### config.mk
export PLATFORM = ihp-sg13g2
export DESIGN_NAME = pipelined_adder
export DESIGN_NICKNAME = d
export VERILOG_FILES = /design/src/rtl/pipelined_adder_pkg.sv /design/src/rtl/pipelined_adder_stage.sv /design/src/rtl/pipelined_adder.sv
export SDC_FILE = /design/constraint.sdc
export NUM_CORES = 1
export LEC_CHECK = 0
export BUFFER_PORTS_ARGS = -buffer_cell sg13g2_buf_2
export CORE_UTILIZATION = 35
export CTS_CLUSTER_DIAMETER = 80
export DETAILED_ROUTE_END_ITERATION = 8
export GPL_ROUTABILITY_DRIVEN = 0
export GPL_TIMING_DRIVEN = 0
export PLACE_DENSITY = 0.52
export SYNTH_ARGS = -nofsm -noshare
export SYNTH_HDL_FRONTEND = slang
export SYNTH_HIERARCHICAL = 1
export SYNTH_SLANG_ARGS = --single-unit
### constraint.sdc
create_clock -name clk -period 3.75 [get_ports clk]
set_clock_uncertainty 0.2 [all_clocks]
set_input_delay 0.5625 -clock clk [delete_from_list [all_inputs] [get_ports clk]]
set_output_delay 0.5625 -clock clk [all_outputs]
set_load 0.02 [all_outputs]
### src/rtl/pipelined_adder_pkg.sv
// Shared defaults and helpers for the chunked pipelined adder.
package pipelined_adder_pkg;

    localparam int N_DEFAULT      = 16;
    localparam int STAGES_DEFAULT = 4;

    function automatic int chunk_w(input int n, input int stages);
        return n / stages;
    endfunction

endpackage

### src/rtl/pipelined_adder_stage.sv
// One chunk of the pipelined adder: registered W-bit sum plus carry-out.
// Latency 1 cycle. It holds its registers while en is low.
module adder_stage
    import pipelined_adder_pkg::*;
#(
    parameter int W = chunk_w(N_DEFAULT, STAGES_DEFAULT)
) (
    input  logic         clk,
    input  logic         rst,
    input  logic         en,
    input  logic [W-1:0] a,
    input  logic [W-1:0] b,
    input  logic         cin,
    output logic [W-1:0] s,
    output logic         cout
);

    logic [W:0] full;

    assign full = {1'b0, a} + {1'b0, b} + {{W{1'b0}}, cin};

    always_ff @(posedge clk or posedge rst) begin
        if (rst) begin
            s    <= '0;
            cout <= 1'b0;
        end else if (en) begin
            s    <= full[W-1:0];
            cout <= full[W];
        end
    end

endmodule

### src/rtl/pipelined_adder.sv
// Carry-chunked adder: A+B+Cin split over STAGES registered chunks; optional Ovf under PIPELINED_ADDER_OVF_EN.
// Latency is STAGES cycles from the accept cycle to out_valid, with a throughput of one result per cycle.
// A stalled output freezes the whole pipe, and in_ready drops whenever out_valid is held by out_ready low.
module pipelined_adder
    import pipelined_adder_pkg::*;
#(
    parameter int N      = N_DEFAULT,
    parameter int STAGES = STAGES_DEFAULT
) (
    input  logic         clk,
    input  logic         rst,
    input  logic [N-1:0] A,
    input  logic [N-1:0] B,
    input  logic         Cin,
    input  logic         in_valid,
    output logic         in_ready,
    output logic [N-1:0] Sum,
    output logic         Cout,
    output logic         out_valid,
`ifdef PIPELINED_ADDER_OVF_EN
    output logic         Ovf,
`endif
    input  logic         out_ready
);

    localparam int W = chunk_w(N, STAGES);

    logic              en;
    logic [STAGES-1:0] vld;
    logic [STAGES-1:0] carry;
    logic [STAGES-1:0] stg_cin;
    logic [W-1:0]      stg_a   [STAGES];
    logic [W-1:0]      stg_b   [STAGES];
    logic [W-1:0]      stg_sum [STAGES];
    logic [N-1:0]      sum_dat;

    assign out_valid = vld[STAGES-1];
    assign in_ready  = !(out_valid && !out_ready);
    assign en        = in_ready;
    assign Sum       = sum_dat;
    assign Cout      = carry[STAGES-1];

    always_ff @(posedge clk or posedge rst) begin
        if (rst) begin
            vld <= '0;
        end else if (en) begin
            vld[0] <= in_valid;
            for (int k = 1; k < STAGES; k++) begin
                vld[k] <= vld[k-1];
            end
        end
    end

    for (genvar k = 0; k < STAGES; k++) begin : g_stage
        if (k == 0) begin : g_first
            assign stg_a[k]   = A[W-1:0];
            assign stg_b[k]   = B[W-1:0];
            assign stg_cin[k] = Cin;
        end else begin : g_skew
            // Chunk k meets its carry k cycles after acceptance, so its operands wait k cycles.
            logic [W-1:0] dly_a [k];
            logic [W-1:0] dly_b [k];

            always_ff @(posedge clk or posedge rst) begin
                if (rst) begin
                    for (int d = 0; d < k; d++) begin
                        dly_a[d] <= '0;
                        dly_b[d] <= '0;
                    end
                end else if (en) begin
                    dly_a[0] <= A[k*W +: W];
                    dly_b[0] <= B[k*W +: W];
                    for (int d = 1; d < k; d++) begin
                        dly_a[d] <= dly_a[d-1];
                        dly_b[d] <= dly_b[d-1];
                    end
                end
            end

            assign stg_a[k]   = dly_a[k-1];
            assign stg_b[k]   = dly_b[k-1];
            assign stg_cin[k] = carry[k-1];
        end

        adder_stage #(
            .W(W)
        ) u_stage (
            .clk  (clk),
            .rst  (rst),
            .en   (en),
            .a    (stg_a[k]),
            .b    (stg_b[k]),
            .cin  (stg_cin[k]),
            .s    (stg_sum[k]),
            .cout (carry[k])
        );

        if (k == STAGES-1) begin : g_last
            assign sum_dat[k*W +: W] = stg_sum[k];
        end else begin : g_deskew
            // Early chunks finish first and wait here until the top chunk catches up.
            logic [W-1:0] dly_s [STAGES-1-k];

            always_ff @(posedge clk or posedge rst) begin
                if (rst) begin
                    for (int d = 0; d < STAGES-1-k; d++) begin
                        dly_s[d] <= '0;
                    end
                end else if (en) begin
                    dly_s[0] <= stg_sum[k];
                    for (int d = 1; d < STAGES-1-k; d++) begin
                        dly_s[d] <= dly_s[d-1];
                    end
                end
            end

            assign sum_dat[k*W +: W] = dly_s[STAGES-2-k];
        end
    end

`ifdef PIPELINED_ADDER_OVF_EN
    logic [W:0] last_full;
    logic       ovf_nxt;

    assign last_full = {1'b0, stg_a[STAGES-1]} + {1'b0, stg_b[STAGES-1]}
                     + {{W{1'b0}}, stg_cin[STAGES-1]};
    // Carry into the MSB is recovered from the MSB sum bit and its two operand bits.
    assign ovf_nxt   = stg_a[STAGES-1][W-1] ^ stg_b[STAGES-1][W-1]
                     ^ last_full[W-1] ^ last_full[W];

    always_ff @(posedge clk or posedge rst) begin
        if (rst) begin
            Ovf <= 1'b0;
        end else if (en) begin
            Ovf <= ovf_nxt;
        end
    end
`endif

endmodule
### ihp-sg13g2_excerpts/config.mk
# Excerpt of ihp-sg13g2/config.mk
# A value set with ?= is a default, which the design's own settings replace.
export DONT_USE_CELLS += \
sg13g2_lgcp_1 \
sg13g2_sighold \
sg13g2_slgcp_1 \
sg13g2_dfrbp_2
export IO_PLACER_V ?= Metal2
export IO_PLACER_H ?= Metal3
export MIN_ROUTING_LAYER    ?= Metal2
export MAX_ROUTING_LAYER    ?= Metal5
### ihp-sg13g2_excerpts/tech.lef
# Excerpt of ihp-sg13g2/lef/sg13g2_tech.lef
LAYER Metal1
  TYPE ROUTING ;
  DIRECTION HORIZONTAL ;
  PITCH 0.42 ;
  WIDTH 0.16 ;
END Metal1
LAYER Metal2
  TYPE ROUTING ;
  DIRECTION VERTICAL ;
  PITCH 0.48 ;
  WIDTH 0.20 ;
END Metal2
LAYER Metal3
  TYPE ROUTING ;
  DIRECTION HORIZONTAL ;
  PITCH 0.42 ;
  WIDTH 0.20 ;
END Metal3
LAYER Metal4
  TYPE ROUTING ;
  DIRECTION VERTICAL ;
  PITCH 0.48 ;
  WIDTH 0.20 ;
END Metal4
LAYER Metal5
  TYPE ROUTING ;
  DIRECTION HORIZONTAL ;
  PITCH 0.42 ;
  WIDTH 0.20 ;
END Metal5
# Excerpt of ihp-sg13g2/lef/sg13g2_stdcell.lef
SITE CoreSite
  CLASS CORE ;
  SIZE 0.48 BY 3.78 ;
END CoreSite
### ihp-sg13g2_excerpts/setRC.tcl
# Excerpt of ihp-sg13g2/setRC.tcl
# kohm/um and pF/um, for estimates until the routed wires are extracted.
set_layer_rc -layer Metal2 -resistance 2.53519E-03 -capacitance 1.69121E-04
set_layer_rc -layer Metal3 -resistance 1.54329E-03 -capacitance 1.82832E-04
set_layer_rc -layer Metal4 -resistance 6.31424E-04 -capacitance 1.66454E-04
set_layer_rc -layer Metal5 -resistance 6.84051E-04 -capacitance 8.57431E-05
set_wire_rc -signal -resistance 2.07259E-03 -capacitance 1.73072E-04
set_wire_rc -clock -resistance 2.48603E-03 -capacitance 1.44812E-04
### ihp-sg13g2_excerpts/cells.lib
/* An excerpt, not the whole library; the values are those that the flow read. Cells: for some kinds
   of gate, the type with the most instances after synthesis of the first run. It also covers part
   of the worst setup path after layout of the first run. Some of that path's arcs have their delay
   table, with only the index points near the path's slews and loads. Everything else is left out.
   */
/* ihp-sg13g2/lib/sg13g2_stdcell_typ_1p20V_25C.lib */
library (sg13g2_stdcell_typ_1p20V_25C) {
  delay_model : table_lookup;
  capacitive_load_unit (1,pf);
  leakage_power_unit : "1pW";
  time_unit : "1ns";
  voltage_unit : "1V";
  input_threshold_pct_fall : 50;
  input_threshold_pct_rise : 50;
  nom_temperature : 25;
  nom_voltage : 1.2;
  output_threshold_pct_fall : 50;
  output_threshold_pct_rise : 50;
  slew_lower_threshold_pct_fall : 20;
  slew_lower_threshold_pct_rise : 20;
  slew_upper_threshold_pct_fall : 80;
  slew_upper_threshold_pct_rise : 80;
  operating_conditions (sg13g2_stdcell_typ_1p20V_25C) {
    process : 1;
    temperature : 25;
    voltage : 1.2;
  }
  lu_table_template (TIMING_DELAY_7x7ds1) {
    variable_1 : input_net_transition;
    variable_2 : total_output_net_capacitance;
  }
  cell (sg13g2_buf_1) {
    area : 7.2576;
    pin (X) {
      direction : "output";
      function : "A";
      timing () {
        related_pin : "A";
        timing_sense : positive_unate;
        timing_type : combinational;
        cell_fall (TIMING_DELAY_7x7ds1) {
          index_1 ("0.0186, 0.0966, 0.174");
          index_2 ("0.039, 0.0648");
          values ( \
            "0.142774, 0.200168", \
            "0.177085, 0.234525", \
            "0.198522, 0.256115" \
          );
        }
      }
    }
    pin (A) {
      direction : "input";
      capacitance : 0.00226339;
    }
  }
  cell (sg13g2_buf_16) {
    area : 45.36;
    pin (X) {
      direction : "output";
      function : "A";
      timing () {
        related_pin : "A";
        timing_sense : positive_unate;
        timing_type : combinational;
        cell_fall (TIMING_DELAY_7x7ds1) {
          index_1 ("0.0186, 0.0966");
          index_2 ("0.001, 0.3744, 0.624");
          values ( \
            "0.0631229, 0.12956, 0.165312", \
            "0.100157, 0.167888, 0.203552" \
          );
        }
      }
    }
    pin (A) {
      direction : "input";
      capacitance : 0.0170499;
    }
  }
  cell (sg13g2_buf_2) {
    area : 9.072;
    pin (X) {
      direction : "output";
      function : "A";
      timing () {
        related_pin : "A";
        timing_sense : positive_unate;
        timing_type : combinational;
        cell_fall (TIMING_DELAY_7x7ds1) {
          index_1 ("0.0186, 0.0966, 0.174, 0.3294");
          index_2 ("0.001, 0.0468");
          values ( \
            "0.0610477, 0.122568", \
            "0.0973287, 0.160149", \
            "0.121182, 0.185907", \
            "0.154834, 0.224317" \
          );
        }
      }
    }
    pin (A) {
      direction : "input";
      capacitance : 0.00261926;
    }
  }
  cell (sg13g2_buf_8) {
    area : 23.5872;
    pin (X) {
      direction : "output";
      function : "A";
      timing () {
        related_pin : "A";
        timing_sense : positive_unate;
        timing_type : combinational;
        cell_rise (TIMING_DELAY_7x7ds1) {
          index_1 ("0.0186, 0.0966");
          index_2 ("0.001, 0.1872, 0.312");
          values ( \
            "0.0558704, 0.128711, 0.172578", \
            "0.0936785, 0.167695, 0.211413" \
          );
        }
      }
    }
    pin (A) {
      direction : "input";
      capacitance : 0.00856578;
    }
  }
  cell (sg13g2_dfrbpq_1) {
    area : 48.9888;
    cell_leakage_power : 510.516;
    pin (Q) {
      direction : "output";
      function : "IQ";
    }
    pin (CLK) {
      direction : "input";
      capacitance : 0.00276968;
    }
    pin (D) {
      direction : "input";
      capacitance : 0.00141962;
    }
    pin (RESET_B) {
      direction : "input";
      capacitance : 0.00508666;
    }
    ff (IQ,IQN) {
      clear : "RESET_B'";
      clocked_on : "CLK";
      next_state : "D";
    }
  }
  cell (sg13g2_inv_1) {
    area : 5.4432;
    cell_leakage_power : 63.0032;
    pin (Y) {
      direction : "output";
      function : "!(A)";
    }
    pin (A) {
      direction : "input";
      capacitance : 0.00286745;
    }
  }
  cell (sg13g2_inv_16) {
    area : 34.4736;
    pin (Y) {
      direction : "output";
      function : "!(A)";
      timing () {
        related_pin : "A";
        timing_sense : negative_unate;
        timing_type : combinational;
        cell_fall (TIMING_DELAY_7x7ds1) {
          index_1 ("0.0186, 0.0966");
          index_2 ("0.001, 0.3744");
          values ( \
            "0.0189125, 0.0758374", \
            "0.0346355, 0.121172" \
          );
        }
      }
    }
    pin (A) {
      direction : "input";
      capacitance : 0.0435406;
    }
  }
  cell (sg13g2_mux2_1) {
    area : 18.144;
    cell_leakage_power : 246.339;
    pin (X) {
      direction : "output";
      function : "(!S*A0)+(S*A1)";
    }
    pin (A0) {
      direction : "input";
      capacitance : 0.00278055;
    }
    pin (A1) {
      direction : "input";
      capacitance : 0.00288461;
    }
    pin (S) {
      direction : "input";
      capacitance : 0.00505031;
    }
  }
  cell (sg13g2_nor2_1) {
    area : 7.2576;
    cell_leakage_power : 82.9235;
    pin (Y) {
      direction : "output";
      function : "!(A+B)";
    }
    pin (A) {
      direction : "input";
      capacitance : 0.00304068;
    }
    pin (B) {
      direction : "input";
      capacitance : 0.00291906;
    }
  }
  cell (sg13g2_nor2b_2) {
    area : 12.7008;
    pin (Y) {
      direction : "output";
      function : "!(A+!B_N)";
      timing () {
        related_pin : "A";
        timing_sense : negative_unate;
        timing_type : combinational;
        cell_rise (TIMING_DELAY_7x7ds1) {
          index_1 ("0.0186, 0.0966");
          index_2 ("0.001, 0.0468, 0.078");
          values ( \
            "0.0307219, 0.166918, 0.257092", \
            "0.0513053, 0.202243, 0.292557" \
          );
        }
      }
    }
    pin (A) {
      direction : "input";
      capacitance : 0.00567165;
    }
    pin (B_N) {
      direction : "input";
      capacitance : 0.00268047;
    }
  }
  cell (sg13g2_xnor2_1) {
    area : 14.5152;
    cell_leakage_power : 194.767;
    pin (Y) {
      direction : "output";
      function : "!(A^B)";
    }
    pin (A) {
      direction : "input";
      capacitance : 0.00562179;
    }
    pin (B) {
      direction : "input";
      capacitance : 0.00508831;
    }
  }
}
# ---- Cells and area after synthesis of the first run, for the excerpt's cell types
# cell_type count total_area_um2
set synth_cells_by_type {}
lappend synth_cells_by_type {dfrbpq_1 96 4702.9}
lappend synth_cells_by_type {mux2_1 76 1378.9}
lappend synth_cells_by_type {nor2_1 20 145.2}
lappend synth_cells_by_type {inv_1 17 92.5}
lappend synth_cells_by_type {xnor2_1 16 232.2}
lappend synth_cells_by_type {buf_1 8 58.1}
lappend synth_cells_by_type {buf_8 5 117.9}
lappend synth_cells_by_type {buf_2 4 36.3}
lappend synth_cells_by_type {buf_16 3 136.1}
lappend synth_cells_by_type {inv_16 1 34.5}
lappend synth_cells_by_type {nor2b_2 1 12.7}
lappend synth_cells_by_type {{types not in the excerpt (17)} 112 1229.9}
lappend synth_cells_by_type {{all cells} 359 8177.2}

# ---- Cell delays on the worst setup path of the routed design of the first run
# Loads are pin plus wire capacitance. Wire resistance can move a delay away from a plain table lookup.
dict set report layout_launch {
  path_type {input port to output port}
  port_arrival_ns 0.5625
}
# cell_type arc edge_in_out input_wire_delay_ns input_slew_ns load_pF cell_delay_ns t_out_ns
set layout_arcs {}
lappend layout_arcs {buf_2 A->X fall->fall 0.0001 0.0001 0.0061 0.0593 0.6219}
lappend layout_arcs {nor2b_2 A->Y fall->rise 0.0000 0.0221 0.0096 0.0572 0.6792}
lappend layout_arcs {buf_8 A->X rise->rise 0.0001 0.0565 0.1018 0.1121 0.7913}
lappend layout_arcs {inv_16 A->Y rise->fall 0.0034 0.0636 0.0897 0.0452 0.8399}
lappend layout_arcs {buf_16 A->X fall->fall 0.0007 0.0310 0.0029 0.0693 0.9099}
lappend layout_arcs {buf_1 A->X fall->fall 0.0000 0.0171 0.0592 0.1862 1.0962}
lappend layout_arcs {buf_2 A->X fall->fall 0.0019 0.1871 0.0217 0.1533 1.2514}
dict set report layout_capture {
  arrival_time_ns 1.2516
  t_required_ns 2.9875
  setup_slack_ns 1.7359
}

==> results.sh, run 1 <==
export IMPL_outcome="finished, violations left"
export IMPL_failed_checks="max-fanout violations"
export IMPL_grt_pass1_wl_um=20200
export IMPL_end_kind="output pin"
export IMPL_syn_to_final_growth_pct=17.0
export IMPL_slew_viol_final=0
export IMPL_fp_dieH_um=188
export IMPL_avgSynthCellArea_um2=22.8
export IMPL_drc_errors=0
export IMPL_ctsResizeCount=0
export IMPL_place_hpwl_um=10100
export IMPL_synth_top_cell_area_share_pct=57.5
export IMPL_dieArea_um2=35300
export IMPL_grt_setup_unrepaired="no"
export IMPL_synthMuxAreaShare_pct=18.6
export IMPL_synthCells=359
export IMPL_grt_max_degree=17
export IMPL_final_cells=451
export IMPL_drt_wl_total_um=13000
export IMPL_hold_violations=0
export IMPL_postSynthNetCount=396
export IMPL_dr_wl_metal3_um=5980
export IMPL_tap_cells=0
export IMPL_via_per_inst=6.24
export IMPL_synth_comb_area_leader="multiplexers"
export IMPL_yosysWarnings=7
export IMPL_grt_use_total_pct=5.19
export IMPL_totalPowerFinal_mw=4.13
export IMPL_wl_metal4_um=224
export IMPL_antenna_found_initial=0
export IMPL_dp_cells=434
export IMPL_cts_path_max_buffers=2
export IMPL_core_um2=23000
export IMPL_metal2_length_um=6820
export IMPL_synth_area_um2=8180
export IMPL_ctsHoldBuffers=0
export IMPL_tritoncts="built"
export IMPL_fin_crit_sh_pct=53.7
export IMPL_drive_above_1_share_pct=21.5
export IMPL_cts_made_buffers=17
export IMPL_io_pins=56
export IMPL_die_w_um=188
export IMPL_insertedDiodeCount=0
export IMPL_synth_compound_area_share_pct=5.32
export IMPL_synthXorXnorAreaFrac_pct=4.26
export IMPL_min_delay_path_class="flip-flop to flip-flop"
export IMPL_tightest_slew_ns=0.312
export IMPL_wl_per_cell_um=28.9
export IMPL_num_rows=40
export IMPL_cts_setup_buffers=0
export IMPL_ant_nets=0
export IMPL_setup_tns_ns=0
export IMPL_synth_seq_cells=96
export IMPL_ir_drop_v=0.00236
export IMPL_ys_flop_type="dfrbpq_1"
export IMPL_slew_headroom_pct=87.5
export IMPL_fmax_mhz=497
export IMPL_htree_num_levels=4
export IMPL_insertion_delay_ns=0.30
export IMPL_path_clk_slew_ns=0.03
export IMPL_initial_core_util_pct=35.5
export IMPL_path_class="primary input to output pin"
export IMPL_drv_fanout=1
export IMPL_first_pass_iters=4
export IMPL_utilization_pct=41.6
export IMPL_grt_pass1_vias=3004
export IMPL_p_per_area_nw_per_um2=432
export IMPL_via_count=2812
export IMPL_arrival_ns=1.25
export IMPL_clkSinkCount=96
export IMPL_gr_total_overflow=0
export IMPL_maxCapViolations=0
export IMPL_yosysTopAreaCell="dfrbpq_1"
export IMPL_p_leak_nw=915
export IMPL_critPathLaunchType="primary input"
export IMPL_layout_min_cycle_time_ns=2.01
export IMPL_synthSimpleGateAreaFrac_pct=8.52
export IMPL_setup_viol=0
export IMPL_final_net_count=490
export IMPL_yosys_top_cells_area="dfrbpq_1 58%, mux2_1 17%, xnor2_1 2.8%"
export IMPL_synth_seq_area_share_pct=57.5
export IMPL_worstPathRequired_ns=2.99
export IMPL_numPortBuffers=55
export IMPL_drt_iter0_drc=100
export IMPL_cp_max_fo=8
export IMPL_cts_root_buffer="buf_8"
export IMPL_synthDistinctLibCells=28
[Yosys cell counts, types with 5 or more instances]
cell	instances
xor2_1	8
buf_1	8
dfrbpq_1	96
inv_1	17
a22oi_1	8
xnor2_1	16
buf_8	5
or2_1	8
o21ai_1	16
mux2_1	76
nand4_1	8
nor2_1	20
nand3_1	8
mux2_2	7
and2_1	8
nand2_1	12
[power breakdown]
| part | total (mW) | internal [mW] | switching (mW) |
|---|---|---|---|
| sequential | 2.18 | 1.97 | 0.203 |
| clock | 0.932 | 0.638 | 0.293 |
| combinational | 1.02 | 0.601 | 0.421 |
[metal layers]
metal	vias to the layer above	GRT usage, %	share of wire (%)
Metal4	0	0	1.7
Metal5	-	0	0
Metal3	51	8.43	46
Metal1	1511	-	-
Metal2	1250	12.8	52
[worst paths after layout]
path | from | to | slack, ns | depth (start not counted)
hold reg to reg | vld[2] | vld[3] | 0.09 | 1
setup / recovery | out_ready | in_ready | 1.74 | 7
min in group asynchronous | rst | g_stage[3].u_stage/s[1] | 0.43 | 2
hold / removal | vld[2] | vld[3] | 0.09 | 1
max in group asynchronous | rst | g_stage[2].g_skew.dly_b[6] | 2.26 | 5
setup reg to reg | vld[3] | g_stage[1].u_stage/cout | 1.88 | 11
[critical path, cell delays in order]
cell and delay [ns]:
buf_2 0.06, nor2b_2 0.06, buf_8 0.11, inv_16 0.05, buf_16 0.07, buf_1 0.19
buf_2 0.15
[metrics by stage]
stage	setup WS (ns)	cell area [um2]	hold slack [ns]
floorplan	1.46	8180	0.0630
global placement	0.801	8680	0.0762
detailed placement	1.44	8820	0.0714
CTS	1.68	9570	0.0870
global route	1.66	9570	0.0959
finish	1.74	9570	0.0863
[logic make-up after synthesis]
| group | after synthesis |
|---|---|
| muxes | 83 |
| and+or+nand+nor | 78 |
| xor gates and xnor gates | 24 |
| AOI/OAI and AO/OA | 40 |
| buffers and inverters | 38 |
| DFF | 96 |
[sequential cells by signal, indices dropped and copies added, names as in the netlist]
signal / cells
Sum: 8
g_stage.u_stage/cout: 4
g_stage.g_skew.dly_b: 24
g_stage.u_stage/s: 16
vld: 4
g_stage.g_skew.dly_a: 24
g_stage.g_deskew.dly_s: 16
[layout make-up]
| cell class | instances | area [um2] |
|---|---|---|
| buffer | 20 | 348 |
| clock buffer | 17 | 749 |
| fill | 1353 | 13400 |
| inverter | 18 | 127 |
| multi-input combinational | 225 | 3000 |
| sequential | 96 | 4700 |
| timing repair buffer | 75 | 644 |
[cells in the final DEF, fill, tap and decap left out, types with 4 or more instances in the layout]
master,n
xnor2_1,16
nand4_1,8
or3_1,4
nor3_1,4
buf_1,28
buf_2,59
buf_8,6
mux2_1,76
xor2_1,8
nand3_1,8
a221oi_1,4
a21oi_1,4
nand3b_1,4
nand2_1,12
a21oi_2,4
a21o_1,4
buf_16,19
dfrbpq_1,96
and2_1,8
or2_1,8
mux2_2,7
nor2_1,20
inv_1,17
a22oi_1,8
o21ai_1,16
Power figures use the tool's default switching activity.
==> run 2: changes to the inputs <==
--- a/config.mk
+++ b/config.mk
@@ -11,7 +11,7 @@
 export DETAILED_ROUTE_END_ITERATION = 8
 export GPL_ROUTABILITY_DRIVEN = 0
 export GPL_TIMING_DRIVEN = 0
-export PLACE_DENSITY = 0.52
+export PLACE_DENSITY = 0.55
 export SYNTH_ARGS = -nofsm -noshare
 export SYNTH_HDL_FRONTEND = slang
 export SYNTH_HIERARCHICAL = 1
==> constraint.sdc (replaced) <==
create_clock -name clk -period 1.78 [get_ports clk]
set_clock_uncertainty 0.2 [all_clocks]
set_input_delay 0.267 -clock clk [delete_from_list [all_inputs] [get_ports clk]]
set_output_delay 0.267 -clock clk [all_outputs]
set_load 0.02 [all_outputs]
==> run 2 against run 1 <==
  * The run still ends with max-fanout violations unresolved
  * Worst setup slack worse by 1.5 ns
  * Critical endpoint is now g_stage[1].u_stage/cout
  * Core utilization is 1.8 points higher
  * Wire length is 2.9% lower
==> results.sh, run 2 (synthesized netlist as in run 1, its figures left out) <==
export IMPL_drv_fanout=1
export IMPL_p_sw_mw=1.92
export IMPL_switching_share_pct=22.1
export IMPL_tightest_slew_ns=0.277
export IMPL_setup_viol=0
export IMPL_fp_dieH_um=188
export IMPL_biggestRegsByFlops="g_stage.g_skew.dly_a: 24 flops, g_stage.g_skew.dly_b: 24 flops"
export IMPL_gr_total_overflow=0
export IMPL_syn_to_final_growth_pct=22.0
export IMPL_via_count=2843
export IMPL_p_int_mw=6.80
export IMPL_fill_cells=1320
export IMPL_min_delay_path_class="primary input to flip-flop"
export IMPL_end_kind="flip-flop"
export IMPL_dieArea_um2=35300
export IMPL_comb_power_share_pct=25.1
export IMPL_fmax_mhz=663
export IMPL_antenna_found_initial=0
export IMPL_grt_max_degree=17
export IMPL_arrival_ns=1.48
export IMPL_fin_crit_sh_pct=84.7
export IMPL_maxCapViolations=0
export IMPL_ir_drop_v=0.00951
export IMPL_p_leak_nw=899
export IMPL_totalPowerFinal_mw=8.72
export IMPL_path_clk_slew_ns=0.03
export IMPL_wl_per_cell_um=26.6
export IMPL_tritoncts="built"
export IMPL_insertedDiodeCount=0
export IMPL_place_hpwl_um=9870
export IMPL_cp_max_fo=8
export IMPL_critPathLaunchType="flip-flop"
export IMPL_failed_checks="max-fanout violations"
export IMPL_tap_cells=0
export IMPL_cts_path_max_buffers=2
export IMPL_mostFrequentLayoutCell="dfrbpq_1"
export IMPL_insertion_delay_ns=0.29
export IMPL_final_net_count=514
export IMPL_drive_above_1_share_pct=20.8
export IMPL_slew_headroom_pct=89.0
export IMPL_grt_pass1_vias=3131
export IMPL_slew_viol_final=0
export IMPL_cts_made_buffers=17
export IMPL_holdWs_ns=0.0666
export IMPL_hold_violations=0
export IMPL_cts_setup_buffers=0
export IMPL_dpl_worst_slack_ns=-0.210
export IMPL_worstPathRequired_ns=1.75
export IMPL_grt_setup_unrepaired="no"
export IMPL_via_per_inst=5.99
export IMPL_p_per_area_nw_per_um2=874
export IMPL_num_rows=40
export IMPL_cts_root_buffer="buf_8"
export IMPL_htree_num_levels=4
export IMPL_drt_wl_total_um=12600
export IMPL_layout_min_cycle_time_ns=1.51
export IMPL_ant_nets=0
export IMPL_grt_use_total_pct=5.02
export IMPL_drt_iter0_drc=134
export IMPL_path_class="flip-flop to flip-flop"
export IMPL_fin_ws_ns=0.273
export IMPL_seqPwrFrac_pct=52.6
export IMPL_final_cell_mix="96 x dfrbpq_1, 76 x mux2_1, 60 x buf_2, 26 x buf_1, 25 x dlygate4sd3_1"
export IMPL_clkSinkCount=96
export IMPL_numPortBuffers=55
export IMPL_power_frac_clock_pct=22.3
export IMPL_grt_pass1_wl_um=20400
export IMPL_outcome="finished, violations left"
export IMPL_first_pass_iters=4
export IMPL_io_pins=56
export IMPL_core_um2=23000
export IMPL_initial_core_util_pct=35.5
export IMPL_drc_errors=0
export IMPL_die_w_um=188
-- run 2: what timing repair did --
action,4_1_cts,5_1_grt
setup endpoints to repair,3,0
hold buffers,25,0
hold endpoints to repair,25,0
resized for setup,1,0
-- run 2: layout make-up --
class,count,area [um2],share of cell area (%)
inverters,18,129,1.29
plain buffers,20,348,3.49
clock buffers,17,749,7.51
flip-flops and latches,96,4700,47.1
repair buffers,99,1050,10.5
multi-input cells,225,3000,30.1
-- run 2: final timing paths --
kind                            startpoint                          to  slack, ns  cells after the start
max in group asynchronous              rst  g_stage[2].g_skew.dly_a[4]       0.62                      5
min in group asynchronous              rst     g_stage[3].u_stage/s[3]       0.16                      2
worst min-delay path                  B[3]     g_stage[0].u_stage/cout       0.07                      4
worst min register to register      vld[2]                      vld[3]       0.09                      1
worst max-delay path                vld[3]     g_stage[1].u_stage/cout       0.27                     10
worst max register to register      vld[3]     g_stage[1].u_stage/cout       0.27                     10
-- run 2: routing by layer --
| layer | wire [um] | vias to the layer above | track usage (%) |
|---|---|---|---|
| Metal3 | 5750 | 51 | 8.33 |
| Metal5 | 0 | - | 0 |
| Metal1 | - | 1561 | - |
| Metal2 | 6710 | 1231 | 12.1 |
| Metal4 | 181 | 0 | 0.0503 |
-- run 2: per-stage QoR --
step           std cells  area [um2]  util (%)  TNS, ns
2_1_floorplan        359        8180         -        0
3_3_place_gp         414        8680      37.7        0
3_5_place_dp         434        8820      38.4   -0.543
4_1_cts              475        9980      43.4        0
5_1_grt              475        9980      43.4        0
6_report             475        9980      43.4        0
-- run 2: worst max-delay path, stage by stage, from the launching register on --
cell and delay, ns:
dfrbpq_1 0.18, nor2b_2 0.09, buf_8 0.10, inv_16 0.04
buf_16 0.08, buf_2 0.14, buf_2 0.16, inv_1 0.10
a22oi_1 0.10, o21ai_1 0.07, or2_1 0.11
-- run 2: power groups by stage --
| stage | registers [mW] | logic [mW] | clock network (mW) |
|---|---|---|---|
| final | 4.59 | 2.19 | 1.95 |
| after global routing | 4.69 | 2.40 | 2.06 |
| after CTS | 4.61 | 2.22 | 1.98 |
| after detailed placement | 4.63 | 2.17 | 0 |
| after global placement | 4.62 | 2.10 | 0 |
| after floorplan | 4.54 | 1.66 | 0 |
==> run 3: changes to the inputs <==
==> constraint.sdc (replaced) <==
create_clock -name clk -period 1.3 [get_ports clk]
set_clock_uncertainty 0.2 [all_clocks]
set_input_delay 0.195 -clock clk [delete_from_list [all_inputs] [get_ports clk]]
set_output_delay 0.195 -clock clk [all_outputs]
set_load 0.02 [all_outputs]
==> run 3 against run 2 <==
  * The flow finishes with violations (max-fanout violations, negative setup slack)
  * Non-clock buffer count increased by 13
  * Count of clock-buffer cells in the layout is the same
  * Power grew 39%
==> results.sh, run 3 (synthesized netlist as in run 1, its figures left out) <==
export IMPL_failed_checks="max-fanout violations, negative setup slack"
export IMPL_arrival_ns=1.28
export IMPL_tap_cells=0
export IMPL_setup_viol=1
export IMPL_first_pass_iters=4
export IMPL_critPathLaunchType="flip-flop"
export IMPL_dieArea_um2=35300
export IMPL_drc_errors=0
export IMPL_mostFrequentLayoutCell="dfrbpq_1"
export IMPL_worstSetupEndpoint="g_stage[1].u_stage/cout"
export IMPL_critPathBufInv=5
export IMPL_grt_use_total_pct=5.05
export IMPL_antenna_found_initial=0
export IMPL_crit_top_cell="buf_16"
export IMPL_fin_ws_ns=-0.00355
export IMPL_cp_max_fo=7
export IMPL_insertedDiodeCount=0
export IMPL_drv_fanout=1
export IMPL_utilization_pct=44.7
export IMPL_p_leak_nw=887
export IMPL_drive_above_1_share_pct=23.0
export IMPL_path_clk_slew_ns=0.03
export IMPL_fp_dieH_um=188
export IMPL_cts_path_max_buffers=2
export IMPL_path_cells="nor2b_2, buf_8, inv_16, buf_16, buf_16, buf_16, and2_1, a22oi_1, o21ai_1, or2_1"
export IMPL_cts_root_buffer="buf_8"
export IMPL_outcome="finished, violations left"
export IMPL_io_pins=56
export IMPL_metal3_usage_pct=8.33
export IMPL_tritoncts="built"
export IMPL_slowest_stage="dfrbpq_2"
export IMPL_layout_min_cycle_time_ns=1.30
export IMPL_clkSinkCount=96
export IMPL_final_net_count=527
export IMPL_worstPathRequired_ns=1.27
export IMPL_slew_headroom_pct=90.0
export IMPL_hold_violations=0
export IMPL_grt_setup_unrepaired="yes"
export IMPL_busiest_layer="Metal2"
export IMPL_via_count=2874
export IMPL_ant_nets=0
export IMPL_syn_to_final_growth_pct=25.7
export IMPL_wl_metal4_um=170
export IMPL_r2r_start="vld[3]"
export IMPL_biggestRegsByFlops="g_stage.g_skew.dly_a: 24 flops, g_stage.g_skew.dly_b: 24 flops"
export IMPL_worstRegToRegCells=10
export IMPL_setup_tns_ns=-0.00355
export IMPL_cts_made_buffers=17
export IMPL_num_rows=40
export IMPL_numPortBuffers=55
export IMPL_maxCapViolations=0
export IMPL_die_w_um=188
export IMPL_insertion_delay_ns=0.29
export IMPL_final_cell_mix="95 x dfrbpq_1, 76 x mux2_1, 63 x buf_2, 29 x dlygate4sd3_1, 27 x buf_1"
export IMPL_place_hpwl_um=9870
export IMPL_wl_per_cell_um=26.2
export IMPL_tightest_slew_ns=0.250
export IMPL_initial_core_util_pct=35.5
export IMPL_gr_total_overflow=0
export IMPL_globalRoutemetal4Util_pct=0.0503
export IMPL_via_per_inst=5.89
export IMPL_ir_drop_v=0.0130
export IMPL_cp_num_cells=10
export IMPL_slowest_delay_ns=0.19
export IMPL_drt_iter0_drc=126
export IMPL_slew_viol_final=0
export IMPL_fin_crit_sh_pct=100
export IMPL_min_delay_path_class="primary input to flip-flop"
export IMPL_htree_num_levels=4
export IMPL_r2r_slack_ns=-0.004
export IMPL_cp_top_family="buffers and inverters"
export IMPL_grt_max_degree=17
export IMPL_p_per_area_nw_per_um2=1180
export IMPL_end_kind="flip-flop"
export IMPL_path_class="flip-flop to flip-flop"
export IMPL_grt_pass1_wl_um=20600
export IMPL_drt_wl_total_um=12800
export IMPL_grt_use_metal2_pct=12.3
export IMPL_cp_startpoint="vld[3]"
export IMPL_r2r_end="g_stage[1].u_stage/cout"
export IMPL_core_um2=23000
export IMPL_grt_pass1_vias=3160
export IMPL_metal2_length_um=6920
export IMPL_dr_wl_metal3_um=5710
export IMPL_fmax_mhz=767
run 3: cell types whose count changed in the layout (fill, tap and decap cells not counted), sizes merged:
cell and delta:
buf +9, dlygate4sd3 +4
run 3: metrics by stage:
stage               instances  power, mW  instance area, um2  setup slack, ns  hold slack, ns
floorplan                 359       8.50                8180          0.00240          0.0630
global placement          414       9.20                8680           -0.391          0.0789
detailed placement        434       9.32                8820           -0.618          0.0924
CTS                       485       12.2               10200          -0.0435         0.00169
global route              488       12.7               10300          -0.0561          0.0312
finish                    488       12.1               10300         -0.00355          0.0215
run 3: cell type report:
class                   count  area [um2]
fillers                  1304       12700
clock buffers              17         749
multi-input cells         225        3000
inverters                  18         136
flip-flops and latches     96        4700
plain buffers              20         385
repair buffers            112        1310
run 3: repair_timing:
action,4_1_cts,5_1_grt
resized for setup,14,7
pin swaps,1,3
hold endpoints to repair,29,0
setup endpoints to repair,51,20
hold buffers,29,0
setup buffers,6,3
run 3: worst min path at each step:
stage           start                      end  slack (ns)  cells past startpoint
2_1_floorplan  vld[2]                   vld[3]        0.06                      1
3_3_place_gp   vld[2]                   vld[3]        0.08                      1
3_5_place_dp   vld[2]                   vld[3]        0.09                      1
4_1_cts          A[1]  g_stage[0].u_stage/s[2]       0.002                      4
5_1_grt          A[2]  g_stage[0].u_stage/cout        0.03                      4
6_report         A[1]  g_stage[0].u_stage/s[2]        0.02                      4
run 3: worst reg2reg max path, stage delays in order, from the launching register on:
cell and delay (ns):
dfrbpq_2 0.19, nor2b_2 0.11, buf_8 0.10, inv_16 0.03, buf_16 0.08, buf_16 0.07, buf_16 0.07, and2_1 0.06
a22oi_1 0.07, o21ai_1 0.08, or2_1 0.12
run 3: power by group:
| part | switching [mW] | internal, mW | total [mW] |
|---|---|---|---|
| sequential | 0.585 | 5.70 | 6.28 |
| combinational | 1.26 | 1.92 | 3.18 |
| clock | 0.830 | 1.84 | 2.67 |
run 3: per-layer routing:
layer   vias to the layer above  share of wire (%)
Metal1                     1589                  -
Metal2                     1239                 54
Metal3                       46                 45
Metal4                        0                1.3
Metal5                        -                  0
